`src/rtl/mem_stage_pkg.sv`:
```
// Shared types and constants for the memory-access stage.
// State codes, exception causes and load-mask encodings.
package mem_stage_pkg;

   localparam int XLEN = 32;
   localparam int RF_ADDR_WIDTH = 5;

   typedef enum logic [2:0] {
      S_IDLE,
      S_REQ,
      S_WAIT_R,
      S_DONE,
      S_DRAIN
   } mem_state_e;

   localparam logic [3:0] CAUSE_LD_MIS   = 4'd4;
   localparam logic [3:0] CAUSE_LD_FAULT = 4'd5;
   localparam logic [3:0] CAUSE_ST_MIS   = 4'd6;
   localparam logic [3:0] CAUSE_ST_FAULT = 4'd7;

   localparam logic [3:0] LM_BYTE = 4'b0001;
   localparam logic [3:0] LM_HALF = 4'b0011;
   localparam logic [3:0] LM_WORD = 4'b1111;

   // The size field of the mask is used for stores as well as loads.
   function automatic logic misaligned(
      input logic [3:0] sz,
      input logic [1:0] lo
   );
      return ((sz == LM_HALF) && lo[0]) ||
             ((sz == LM_WORD) && (lo != 2'b00));
   endfunction

endpackage

```
`src/rtl/mem_stage_load_align.sv`:
```
// Load data alignment: picks the addressed byte/half out of the
// bus word and zero- or sign-extends it.
module mem_stage_load_align
   import mem_stage_pkg::*;
#(
   parameter int XLEN = 32
) (
   input  logic [XLEN-1:0] rdata,
   input  logic [1:0]      addr_lo,
   input  logic [4:0]      l_mask,
   output logic [XLEN-1:0] data
);

   logic [7:0]  b;
   logic [15:0] h;

   always_comb begin
      b = 8'(rdata >> {addr_lo, 3'b000});
      h = 16'(rdata >> {addr_lo[1], 4'b0000});
      data = rdata;
      unique case (1'b1)
         (l_mask[3:0] == LM_BYTE):
            data = l_mask[4] ? {{(XLEN-8){b[7]}}, b}
                             : {{(XLEN-8){1'b0}}, b};
         (l_mask[3:0] == LM_HALF):
            data = l_mask[4] ? {{(XLEN-16){h[15]}}, h}
                             : {{(XLEN-16){1'b0}}, h};
         default: data = rdata;
      endcase
   end

endmodule

```
`src/rtl/mem_stage.sv`:
```
// Memory-access stage: req/gnt/rvalid data-bus handshake, load
// alignment, writeback/bypass muxing, stall and bus exceptions.
module mem_stage
   import mem_stage_pkg::*;
#(
   parameter int XLEN        = mem_stage_pkg::XLEN,
   parameter int TIMEOUT_CYC = 255
) (
   input  logic            clk,
   input  logic            rst_n,
   input  logic            pipe_flush,
   input  logic            mem_valid,
   input  logic            mem_re,
   input  logic            mem_we,
   input  logic [XLEN-1:0] mem_ls_addr,
   input  logic [4:0]      mem_l_mask,
   input  logic [3:0]      mem_byte_we,
   input  logic [XLEN-1:0] mem_wdata,
   input  logic [XLEN-1:0] mem_alu_res,
   input  logic            mem_req_rf_i,
   input  logic [4:0]      mem_rf_waddr_i,
   output logic            dbus_req,
   output logic            dbus_we,
   output logic [XLEN-1:0] dbus_addr,
   output logic [3:0]      dbus_be,
   output logic [XLEN-1:0] dbus_wdata,
   input  logic            dbus_gnt,
   input  logic            dbus_rvalid,
   input  logic [XLEN-1:0] dbus_rdata,
   output logic            mem_stall,
   output logic            mem_req_rf_o,
   output logic [4:0]      mem_rf_waddr_o,
   output logic [XLEN-1:0] mem_wb_data,
   output logic            mem_fw_valid,
   output logic            mem_exp_flag,
   output logic [3:0]      mem_exp_cause
);

   mem_state_e      state_q, state_d;
   logic [7:0]      cnt_q;
   logic [XLEN-1:0] load_data_q;
   logic [XLEN-1:0] align_data;
   logic            to_err_q;
   logic            to_hit;
   logic            is_mem;
   logic            mis;
   logic            start;
   logic            tmo;

   assign is_mem = mem_valid & (mem_re | mem_we);
   assign mis    = misaligned(mem_l_mask[3:0], mem_ls_addr[1:0]);
   assign start  = is_mem & ~mis & ~pipe_flush;
   assign tmo    = (cnt_q == 8'(TIMEOUT_CYC - 1));
   assign mem_rf_waddr_o = mem_rf_waddr_i;

   mem_stage_load_align #(.XLEN(XLEN)) u_align (
      .rdata   (dbus_rdata),
      .addr_lo (mem_ls_addr[1:0]),
      .l_mask  (mem_l_mask),
      .data    (align_data)
   );

   always_ff @(posedge clk or negedge rst_n) begin
      if (!rst_n) state_q <= S_IDLE;
      else        state_q <= state_d;
   end

   always_comb begin
      state_d = state_q;
      to_hit  = 1'b0;
      unique case (state_q)
         S_IDLE:
            if (start) state_d = S_REQ;
         S_REQ:
            // A granted read is still owed an rvalid even if flushed.
            if (pipe_flush)
               state_d = (dbus_gnt & ~dbus_we) ? S_DRAIN : S_IDLE;
            else if (dbus_gnt)
               state_d = dbus_we ? S_DONE : S_WAIT_R;
            else if (tmo) begin
               state_d = S_DONE;
               to_hit  = 1'b1;
            end
         S_WAIT_R:
            if (pipe_flush)
               state_d = (dbus_rvalid | tmo) ? S_IDLE : S_DRAIN;
            else if (dbus_rvalid)
               state_d = S_DONE;
            else if (tmo) begin
               state_d = S_DONE;
               to_hit  = 1'b1;
            end
         S_DONE:
            state_d = S_IDLE;
         S_DRAIN:
            if (dbus_rvalid | tmo) state_d = S_IDLE;
         default:
            state_d = S_IDLE;
      endcase
   end

   always_ff @(posedge clk or negedge rst_n) begin
      if (!rst_n) begin
         cnt_q       <= '0;
         to_err_q    <= 1'b0;
         load_data_q <= '0;
         dbus_req    <= 1'b0;
         dbus_we     <= 1'b0;
         dbus_addr   <= '0;
         dbus_be     <= '0;
         dbus_wdata  <= '0;
      end else begin
         if (state_d != state_q || state_q == S_IDLE)
            cnt_q <= '0;
         else
            cnt_q <= cnt_q + 8'd1;
         to_err_q <= to_hit;
         if (state_q == S_IDLE && start) begin
            dbus_req   <= 1'b1;
            dbus_we    <= mem_we;
            dbus_addr  <= {mem_ls_addr[XLEN-1:2], 2'b00};
            dbus_be    <= mem_we ? mem_byte_we
                         : 4'(mem_l_mask[3:0] << mem_ls_addr[1:0]);
            dbus_wdata <= mem_wdata;
         end else if (state_q == S_REQ && state_d != S_REQ) begin
            dbus_req <= 1'b0;
         end
         if (state_q == S_WAIT_R && dbus_rvalid && !pipe_flush)
            load_data_q <= align_data;
      end
   end

   always_comb begin
      mem_stall     = 1'b0;
      mem_req_rf_o  = 1'b0;
      mem_fw_valid  = 1'b0;
      mem_exp_flag  = 1'b0;
      mem_exp_cause = 4'd0;
      mem_wb_data   = mem_alu_res;
      unique case (state_q)
         S_IDLE, S_DRAIN: begin
            if (is_mem) begin
               if (state_q == S_DRAIN) begin
                  mem_stall = 1'b1;
               end else if (mis) begin
                  mem_exp_flag  = ~pipe_flush;
                  mem_exp_cause = mem_we ? CAUSE_ST_MIS : CAUSE_LD_MIS;
               end else begin
                  mem_stall = start;
               end
            end else begin
               mem_req_rf_o = mem_valid & mem_req_rf_i & ~pipe_flush;
               mem_fw_valid = mem_valid & mem_req_rf_i;
            end
         end
         S_REQ, S_WAIT_R:
            mem_stall = 1'b1;
         S_DONE: begin
            mem_exp_flag = to_err_q & ~pipe_flush;
            if (to_err_q)
               mem_exp_cause = dbus_we ? CAUSE_ST_FAULT : CAUSE_LD_FAULT;
            if (!dbus_we) mem_wb_data = load_data_q;
            mem_req_rf_o = mem_valid & mem_req_rf_i &
                           ~pipe_flush & ~to_err_q;
            mem_fw_valid = mem_req_rf_o;
         end
         default: mem_stall = 1'b0;
      endcase
   end

endmodule

```
`config.mk`:
```
export PLATFORM = ihp-sg13g2
export DESIGN_NAME = mem_stage
export DESIGN_NICKNAME = d
export VERILOG_FILES = /design/src/rtl/mem_stage_pkg.sv /design/src/rtl/mem_stage_load_align.sv /design/src/rtl/mem_stage.sv
export SDC_FILE = /design/constraint.sdc
export NUM_CORES = 1
export LEC_CHECK = 0
export BUFFER_PORTS_ARGS = -buffer_cell sg13g2_buf_2
export CAP_MARGIN = 20
export CORE_MARGIN = 20
export CORE_UTILIZATION = 54
export DETAILED_ROUTE_END_ITERATION = 7
export GPL_TIMING_DRIVEN = 0
export PLACE_DENSITY_LB_ADDON = 0.1
export SYNTH_ARGS = -nofsm -noshare
export SYNTH_HDL_FRONTEND = slang
export SYNTH_SLANG_ARGS = --single-unit
```
`constraint.sdc`:
```
create_clock -name clk -period 1.8 [get_ports clk]
set_input_delay 0.09 -clock clk [delete_from_list [all_inputs] [get_ports clk]]
set_output_delay 0.09 -clock clk [all_outputs]
set_load 0.05 [all_outputs]
```
==> flow_summary.toml, run 1 <==
[status]
status = "finished with violations"
violations = "fanout limit"

[pwr]
ir_worst_vdd_mv = 11.2
power_density_nw_per_um2 = 673
p_sw_mw = 2.99
p_int_mw = 7.14
switching_share = 0.295
power.share.clock = 0.200
combPwrFrac = 0.301
p_leak_nw = 385
total_power_mw = 10.1
seqPwrFrac = 0.499

[synthesis]
synthCells = 525
synth_comb_area_leader = "multiplexers"
synth_xor_xnor_area_share = 0.00970
synth_seq_cells = 112
ys_seq_area_frac = 0.524
syn_area_um2 = 10500
synth_compound_area_frac = 0.0947
synthMuxAreaShare = 0.198
syn_avg_cell_area_um2 = 19.9
synth.distinct_cells = 30
yosysWarnings = 1
synth_simple_gate_area_frac = 0.116

[timing]
fin_tns_setup_ns = 0
post-route-period-util = 0.942
worstMarginPinSlew_ns = 0.313
drv_fanout = 1
skew_ns = 0.0220
maxSlewHeadroom = 0.875
layout_setup_ws_ns = 0.105
max_freq_ghz = 0.590
period_needed_ns = 1.69
drv_slew = 0
setup_viol = 0
hold_viol_final = 0

[clocking]
cts_tree = "done"
clockBufferDepth = 2
htree_levels = 4
cts_root_buf = "buf_8"
cts.sinks = 112
insertion_delay_ns = 0.31
path_clk_slew_ns = 0.03
cts_buffers = 17

[finish]
final_common_cell = "buf_2"
fillers = 705
drive_gt1_frac = 0.356
antenna_cells = 0
finalNonFillerCells = 918
final_cell_mix = "buf_2, mux2_1, dfrbpq_1, buf_1, dlygate4sd3_1"
areaGrowthSynthToFinish_pct = 43.7
nNetsFinal = 1071

[global_routing]
grt_first_pass_wirelength_um = 41700
groute.usage.overall = 0.117
grt_start_max_net_pins = 17
antenna_found_initial = 0
grt_overflow = 0
grt_pass1_vias = 5601

[setup_path]
timing.rr.start = "state_q[2]$_DFF_PN0_"
required_ns = 1.97
start_kind = "primary input"
r2r_end = "dbus_addr[8]$_DFFE_PN0P_"
crit_top_cell = "buf_4"
cp_cell_sequence = "dlygate4sd3_1 -> buf_4 -> buf_1 -> nor2_1 -> nor4_1 -> o21ai_1 -> buf_4 -> buf_8 -> buf_2 -> buf_4 -> buf_2 -> mux2_1"
cp_max_fo = 8
worst_path_max_delay_cell = "dlygate4sd3_1"
setup.worst_path.end_class = "flop"
r2r_setup_slack_ns = 0.15
crit_arrival_ns = 1.87
cp_top_family = "buffers and inverters"
rr_worst_depth = 11
worst-path-buf-inv = 8
critPathMaxStageDelay_ns = 0.36
path_class = "in -> reg"

[place]
gp_congestion = 0.596
numPlacedInstances = 833
port_buffers = 254
dp_hpwl_um = 22300
dp_slack_ns = -0.0141

[die]
initial_utilization = 0.555
dieHeight_um = 179
pin_count = 266
dieArea_um2 = 32100
core_area_um2 = 18900
tap_cells = 0
rows = 36
die_x_um = 179

[route]
dr_wl_metal4_um = 1110
num_vias = 5444
drt-pass1-iter-count = 5
postRouteAntennaNets = 0
wl_per_cell_um = 31.6
drt_drc_violations_left = 0
routed_wl_um = 29000
vias_per_cell = 5.93
wl_metal2_um = 15900
drt_iter0_markers = 308
metal3WireLength_um = 12000

[job]
maxCapViolations = 0

[min_path]
holdPathStages = 3
hp-class = "in -> reg"
min_from = "dbus_rdata[22]"
hold_end = "load_data_q[22]$_DFFE_PN0P_"
power groups by stage:
| stage | registers (mW) | clock network, mW | logic (mW) |
|---|---|---|---|
| floorplan | 6.03 | 0 | 0.929 |
| global placement | 5.04 | 0 | 2.86 |
| detailed placement | 5.05 | 0 | 2.95 |
| CTS | 5.04 | 2.04 | 3.04 |
| global route | 5.12 | 2.13 | 3.22 |
| finish | 5.05 | 2.02 | 3.05 |
stage by stage:
step	hold slack (ns)	util	area (um^2)
finish	0.0269	0.797	15000
global route	0.00506	0.797	15000
CTS	0.0165	0.794	15000
detailed placement	0.279	0.698	13200
global placement	0.276	0.678	12800
floorplan	0.187	-	10500
Yosys cell counts:
cell	n	share of area
a22oi_1	24	0.025
a21oi_2	1	0.0014
a21oi_1	22	0.019
dfrbpq_1	112	0.52
tielo	1	0.00069
nand2_2	1	0.0010
nor4_2	11	0.023
or2_2	1	0.0010
xor2_1	3	0.0042
nor4_1	3	0.0031
xnor2_1	4	0.0055
nor2_2	1	0.0010
nor2b_1	6	0.0052
nor3_1	9	0.0078
and2_1	4	0.0035
a21o_1	10	0.012
mux2_1	114	0.20
nand4_1	2	0.0021
nor2_1	22	0.015
nand3b_1	5	0.0061
buf_2	14	0.012
buf_8	3	0.0068
nand2b_1	15	0.013
o21ai_1	43	0.037
inv_1	17	0.0088
nand2_1	39	0.027
or2_1	7	0.0061
nand3_1	1	0.00087
buf_1	17	0.012
buf_4	13	0.018
logic make-up (layout without fill, tap and decap cells):
logic type | Yosys count | in the layout
and+or+nand+nor | 127 | 127
muxes | 114 | 114
DFF | 112 | 112
AOI/OAI and AO/OA | 100 | 100
buffers and inverters | 64 | 455
xor gates and xnor gates | 7 | 7
other | 1 | 3
metal layers:
metal / GRT usage / share of wire / up-vias
Metal4: 0.00142 / 0.038 / 0
Metal1: - / - / 2706
Metal5: 0 / 0 / -
Metal2: 0.313 / 0.55 / 2583
Metal3: 0.172 / 0.41 / 155
how the worst max path moves through the flow:
| stage | from | endpoint | slack (ns) | cells after the start |
|---|---|---|---|---|
| floorplan | state_q[1]$_DFF_PN0_ | mem_req_rf_o | 0.14 | 6 |
| global placement | rst_n | dbus_wdata[16]$_DFFE_PN0P_ | 0.11 | 1 |
| detailed placement | state_q[2]$_DFF_PN0_ | dbus_addr[29]$_DFFE_PN0P_ | -0.01 | 11 |
| CTS | state_q[2]$_DFF_PN0_ | mem_wb_data[7] | 0.04 | 8 |
| global route | state_q[2]$_DFF_PN0_ | mem_wb_data[11] | -0.01 | 9 |
| finish | mem_we | dbus_addr[8]$_DFFE_PN0P_ | 0.11 | 12 |
worst reg2reg max path, stage delays in order, from the launching register on:
cell and delay (ns):
dfrbpq_1 0.17, buf_4 0.07, buf_1 0.14, or2_1 0.16
nor4_1 0.17, o21ai_1 0.09, buf_4 0.10, buf_8 0.08
buf_2 0.14, buf_4 0.11, buf_2 0.14, mux2_1 0.17
area by class of cell:
class                           instances  area, um^2  area share
Sequential cell                       112        5490       0.365
Multi-Input combinational cell        348        4380       0.291
Timing Repair Buffer                  374        3800       0.252
Clock buffer                           17         749      0.0498
Buffer                                 47         524      0.0348
Inverter                               17        92.5     0.00615
Tie cell                                3        21.8     0.00145
flip-flops by register name, summed over array words and instances (netlist names):
register,count
dbus_be,4
dbus_wdata,32
dbus_req,1
state_q,3
dbus_we,1
dbus_addr,30
load_data_q,32
cnt_q,8
to_err_q,1
what timing repair did:
action,4_1_cts,5_1_grt
hold endpoints to repair,63,0
endpoints found under the setup margin,41,65
gates resized for setup,6,9
pin swaps,2,1
hold buffers,63,0
gates cloned,0,0
setup buffers,3,2
Note: power is estimated with default switching activity, not from simulation.
==> inputs of run 2 (changes only) <==
--- a/config.mk
+++ b/config.mk
@@ -11,7 +11,7 @@
 export CORE_UTILIZATION = 54
 export DETAILED_ROUTE_END_ITERATION = 7
 export GPL_TIMING_DRIVEN = 0
-export PLACE_DENSITY_LB_ADDON = 0.1
+export PLACE_DENSITY = 0.95
 export SYNTH_ARGS = -nofsm -noshare
 export SYNTH_HDL_FRONTEND = slang
 export SYNTH_SLANG_ARGS = --single-unit
==> flow_summary.toml, run 2 (synthesis results as in run 1) <==
[status]
status = "finished with violations"
violations = "fanout limit"

[timing]
drv_slew = 0
worstMarginPinSlew_ns = 0.380
layout_setup_ws_ns = 0.0743
setup_viol = 0
period_needed_ns = 1.73
max_freq_ghz = 0.579
post-route-period-util = 0.959
hold_viol_final = 0
maxSlewHeadroom = 0.849
skew_ns = 0.00720
fin_tns_setup_ns = 0
drv_fanout = 1
timing.hold.ws_ns = 0.0256

[finish]
final_cell_mix = "buf_2, mux2_1, dfrbpq_1, buf_1, dlygate4sd3_1"
fillers = 681
fin_area_um2 = 15000
top_regs = "dbus_wdata (32), load_data_q (32), dbus_addr (30)"
antenna_cells = 0
drive_gt1_frac = 0.357
areaGrowthSynthToFinish_pct = 43.3
nNetsFinal = 1068
final_common_cell = "buf_2"

[pwr]
seqPwrFrac = 0.496
power_density_nw_per_um2 = 681
p_leak_nw = 393
switching_share = 0.301
power.share.clock = 0.200
combPwrFrac = 0.304
p_int_mw = 7.14
ir_worst_vdd_mv = 17.3
p_sw_mw = 3.08

[route]
wl_per_cell_um = 34.8
wl_metal2_um = 17300
dr_wl_metal4_um = 2650
routed_wl_um = 31800
drt-pass1-iter-count = 5
drt_drc_violations_left = 0
drt_iter0_markers = 469
metal3WireLength_um = 11900
postRouteAntennaNets = 0
vias_per_cell = 6.26
num_vias = 5731

[setup_path]
start_kind = "flop"
crit_arrival_ns = 1.90
path_class = "reg -> reg"
cp_max_fo = 8
setup.worst_path.end_class = "flop"
rr_worst_depth = 11
required_ns = 1.98

[die]
die_x_um = 179
initial_utilization = 0.555
dieHeight_um = 179
dieArea_um2 = 32100
rows = 36
tap_cells = 0
core_area_um2 = 18900
pin_count = 266

[clocking]
path_clk_slew_ns = 0.03
cts_tree = "done"
cts_buffers = 17
htree_levels = 4
cts_root_buf = "buf_8"
clockBufferDepth = 2
insertion_delay_ns = 0.30
cts.sinks = 112

[job]
maxCapViolations = 0

[global_routing]
grt.busiest_layer = "Metal2"
grt_overflow = 0
grt_first_pass_wirelength_um = 44800
metal2_usage = 0.355
grt_start_max_net_pins = 17
grt_pass1_vias = 5683
use_metal4 = 0.0168
antenna_found_initial = 0
groute.usage.overall = 0.129
use_metal3 = 0.169

[min_path]
holdPathStages = 3
hp-class = "in -> reg"

[place]
dp_hpwl_um = 23900
dp_slack_ns = -0.0201
placed_cell_area_um2 = 13200
gp_congestion = 0.587
port_buffers = 254
[run 2: stage by stage]
| step | utilization | instances | power, mW |
|---|---|---|---|
| CTS | 0.792 | 914 | 10.2 |
| global route | 0.795 | 915 | 10.5 |
| finish | 0.795 | 915 | 10.2 |
| global placement | 0.678 | 781 | 7.90 |
| floorplan | - | 527 | 6.96 |
| detailed placement | 0.698 | 834 | 8.04 |
[run 2: cell type report]
class                   instances  area [um^2]  share of cell area
plain buffers                  47          510              0.0340
clock buffers                  17          749              0.0499
inverters                      17         92.5             0.00617
multi-input cells             348         4390               0.293
flip-flops and latches        112         5490               0.366
tie cells                       3         21.8             0.00145
repair buffers                371         3750               0.250
[run 2: timing repair]
item,in CTS,in global routing
setup buffers,2,0
pin swaps,2,2
hold endpoints to repair,61,1
hold buffers,61,1
gates resized for setup,4,11
setup endpoints to repair,62,68
cloned,0,0
[run 2: per-layer routing]
layer   part of all wire  vias up
Metal1                 -     2712
Metal2              0.54     2711
Metal3              0.37      300
Metal4             0.083        8
Metal5           0.00047        -
[run 2: power groups by stage]
stage	logic [mW]	registers, mW	clock network [mW]
final	3.11	5.07	2.04
after global routing	3.26	5.14	2.14
after CTS	3.07	5.04	2.04
after detailed placement	2.97	5.07	0
after global placement	2.87	5.03	0
after floorplan	0.929	6.03	0
[run 2: path summary, 6_finish.rpt]
check                                             from                     endpoint  slack [ns]
setup / recovery                  state_q[2]$_DFF_PN0_     dbus_addr[7]$_DFFE_PN0P_        0.07
hold / removal                           dbus_rdata[3]   load_data_q[3]$_DFFE_PN0P_        0.03
setup reg to reg                  state_q[2]$_DFF_PN0_     dbus_addr[7]$_DFFE_PN0P_        0.07
hold reg to reg            load_data_q[18]$_DFFE_PN0P_  load_data_q[18]$_DFFE_PN0P_        0.28
max in group asynchronous                        rst_n          dbus_we$_DFFE_PN0P_        1.00
min in group asynchronous                        rst_n   load_data_q[9]$_DFFE_PN0P_        0.19
[run 2: critical path: stages, from the launching register on]
cell and delay (ns):
dfrbpq_1 0.17, buf_4 0.07, buf_2 0.12, or2_1 0.15
nor4_1 0.19, o21ai_1 0.09, buf_4 0.10, buf_8 0.08
buf_2 0.14, buf_4 0.11, buf_1 0.18, mux2_1 0.19
==> inputs of run 3 (changes only) <==
--- a/config.mk
+++ b/config.mk
@@ -8,10 +8,10 @@
 export BUFFER_PORTS_ARGS = -buffer_cell sg13g2_buf_2
 export CAP_MARGIN = 20
 export CORE_MARGIN = 20
-export CORE_UTILIZATION = 54
+export CORE_UTILIZATION = 45
 export DETAILED_ROUTE_END_ITERATION = 7
 export GPL_TIMING_DRIVEN = 0
-export PLACE_DENSITY = 0.95
+export PLACE_DENSITY = 0.87
 export SYNTH_ARGS = -nofsm -noshare
 export SYNTH_HDL_FRONTEND = slang
 export SYNTH_SLANG_ARGS = --single-unit
==> constraint.sdc (replaced) <==
create_clock -name clk -period 1.5 [get_ports clk]
set_input_delay 0.075 -clock clk [delete_from_list [all_inputs] [get_ports clk]]
set_output_delay 0.075 -clock clk [all_outputs]
set_load 0.05 [all_outputs]
==> flow_summary.toml, run 3 (synthesis results as in run 1) <==
[status]
status = "finished with violations"
violations = "fanout limit, setup timing"

[clocking]
htree_levels = 4
cts_root_buf = "buf_8"
cts_tree = "done"
insertion_delay_ns = 0.29
cts.sinks = 112
clockBufferDepth = 2
path_clk_slew_ns = 0.03
cts_buffers = 17

[die]
core_area_um2 = 22400
tap_cells = 0
initial_utilization = 0.467
die_x_um = 193
rows = 39
pin_count = 266
dieArea_um2 = 37100
dieHeight_um = 193

[global_routing]
groute.usage.overall = 0.111
grt_first_pass_wirelength_um = 45400
grt_start_max_net_pins = 17
grt_pass1_vias = 5796
antenna_found_initial = 0
grt_overflow = 0

[route]
drt-pass1-iter-count = 5
num_vias = 5898
postRouteAntennaNets = 0
metal3WireLength_um = 12400
wl_per_cell_um = 35.1
drt_iter0_markers = 518
dr_wl_metal4_um = 2360
vias_per_cell = 6.25
drt_drc_violations_left = 0
wl_metal2_um = 18300
routed_wl_um = 33100

[pwr]
ir_worst_vdd_mv = 19.8
seqPwrFrac = 0.491
p_int_mw = 8.69
power_density_nw_per_um2 = 777
p_sw_mw = 3.68
switching_share = 0.297
combPwrFrac = 0.313
power.share.clock = 0.196
p_leak_nw = 582

[setup_path]
cp_top_family = "buffers and inverters"
path_class = "reg -> reg"
r2r_setup_slack_ns = -0.01
setup.worst_path.end_class = "flop"
start_kind = "flop"
critPathMaxStageDelay_ns = 0.19
required_ns = 1.66
worst-path-buf-inv = 7
cp_max_fo = 8
crit_top_cell = "buf_16"
cp_cell_sequence = "buf_8 -> or2_2 -> nor4_2 -> buf_2 -> o21ai_1 -> buf_4 -> buf_16 -> buf_16 -> buf_16 -> buf_16 -> mux2_1"
worst_path_max_delay_cell = "dfrbpq_2"
crit_arrival_ns = 1.67

[timing]
skew_ns = 0.00602
setup_viol = 3
layout_setup_ws_ns = -0.0110
drv_fanout = 1
rsz0062_at_grt = "yes"
worstMarginPinSlew_ns = 0.313
hold_viol_final = 0
post-route-period-util = 1.01
maxSlewHeadroom = 0.875
drv_slew = 0
max_freq_ghz = 0.662
period_needed_ns = 1.51

[job]
maxCapViolations = 0

[place]
gp_congestion = 0.592
dp_hpwl_um = 23800
numPlacedInstances = 834
dp_slack_ns = -0.336
placed_cell_area_um2 = 13200
port_buffers = 254

[finish]
final_util = 0.709
fin_area_um2 = 15900
top_regs = "dbus_wdata (32), load_data_q (32), dbus_addr (30)"
areaGrowthSynthToFinish_pct = 51.9
drive_gt1_frac = 0.365
fillers = 897
finalNonFillerCells = 944
final_common_cell = "buf_2"
final_cell_mix = "buf_2, mux2_1, dfrbpq_1, buf_1, dlygate4sd3_1"
antenna_cells = 0
nNetsFinal = 1097

[min_path]
hp-class = "in -> reg"
-- run 3: changes by cell type in the layout (fill, tap and decap cells not counted), moves of 7 or more --
cell / before / now
buf_1: 63 / 76
buf_16: 16 / 26
dlygate4sd3_1: 62 / 69
buf_4: 17 / 32
buf_2: 273 / 248
buf_8: 4 / 13
-- run 3: tightest hold or removal path, delay by kind of cell --
family	cells	cell delay [ns]
AOI/OAI and AO/OA	2	0.13
buffers and inverters	1	0.07
-- run 3: metrics by stage --
stage | power [mW] | setup TNS, ns | hold WS (ns)
2_1_floorplan | 8.36 | 0 | 0.172
3_3_place_gp | 9.50 | -17.16 | 0.266
3_5_place_dp | 9.64 | -15.20 | 0.268
4_1_cts | 12.2 | -0.0124 | 0.00174
5_1_grt | 12.8 | -1.67 | 0.00942
6_report | 12.4 | -0.0179 | 0.0173
-- run 3: what timing repair did --
item                       in CTS  in global routing
gates resized for setup        57                 34
hold buffers                   69                  0
hold endpoints to repair       69                  0
setup buffers                   8                 20
pin swaps                       3                  7
setup endpoints to repair     105                124
-- run 3: layout make-up --
cell class	instances	area (um^2)	share of cell area
clock buffer	17	749	0.0471
multi-input combinational	348	4430	0.278
buffer	45	657	0.0413
timing repair buffer	402	4470	0.281
inverter	17	92.5	0.00582
tie	3	21.8	0.00137
sequential	112	5490	0.345
-- run 3: power groups by stage --
stage / registers (mW) / logic [mW] / clock network [mW]
5_1_grt: 6.16 / 4.06 / 2.54
2_1_floorplan: 7.24 / 1.12 / 0
6_report: 6.08 / 3.87 / 2.42
3_5_place_dp: 6.08 / 3.56 / 0
4_1_cts: 6.05 / 3.73 / 2.44
3_3_place_gp: 6.05 / 3.45 / 0
-- run 3: worst paths after layout --
path,to,startpoint,cells past startpoint
worst max register to register,dbus_addr[23]$_DFFE_PN0P_,state_q[2]$_DFF_PN0_,11
worst min-delay path,load_data_q[18]$_DFFE_PN0P_,dbus_rdata[18],3
min in group asynchronous,state_q[2]$_DFF_PN0_,rst_n,3
worst min register to register,load_data_q[28]$_DFFE_PN0P_,load_data_q[28]$_DFFE_PN0P_,2
max in group asynchronous,dbus_addr[23]$_DFFE_PN0P_,rst_n,6
worst max-delay path,dbus_addr[23]$_DFFE_PN0P_,state_q[2]$_DFF_PN0_,11
-- run 3: metal layers --
| metal | up-vias | global-route usage | part of all wire |
|---|---|---|---|
| Metal5 | - | 0 | 0.00066 |
| Metal4 | 2 | 0.00851 | 0.071 |
| Metal3 | 330 | 0.148 | 0.37 |
| Metal2 | 2799 | 0.307 | 0.55 |
| Metal1 | 2767 | - | - |
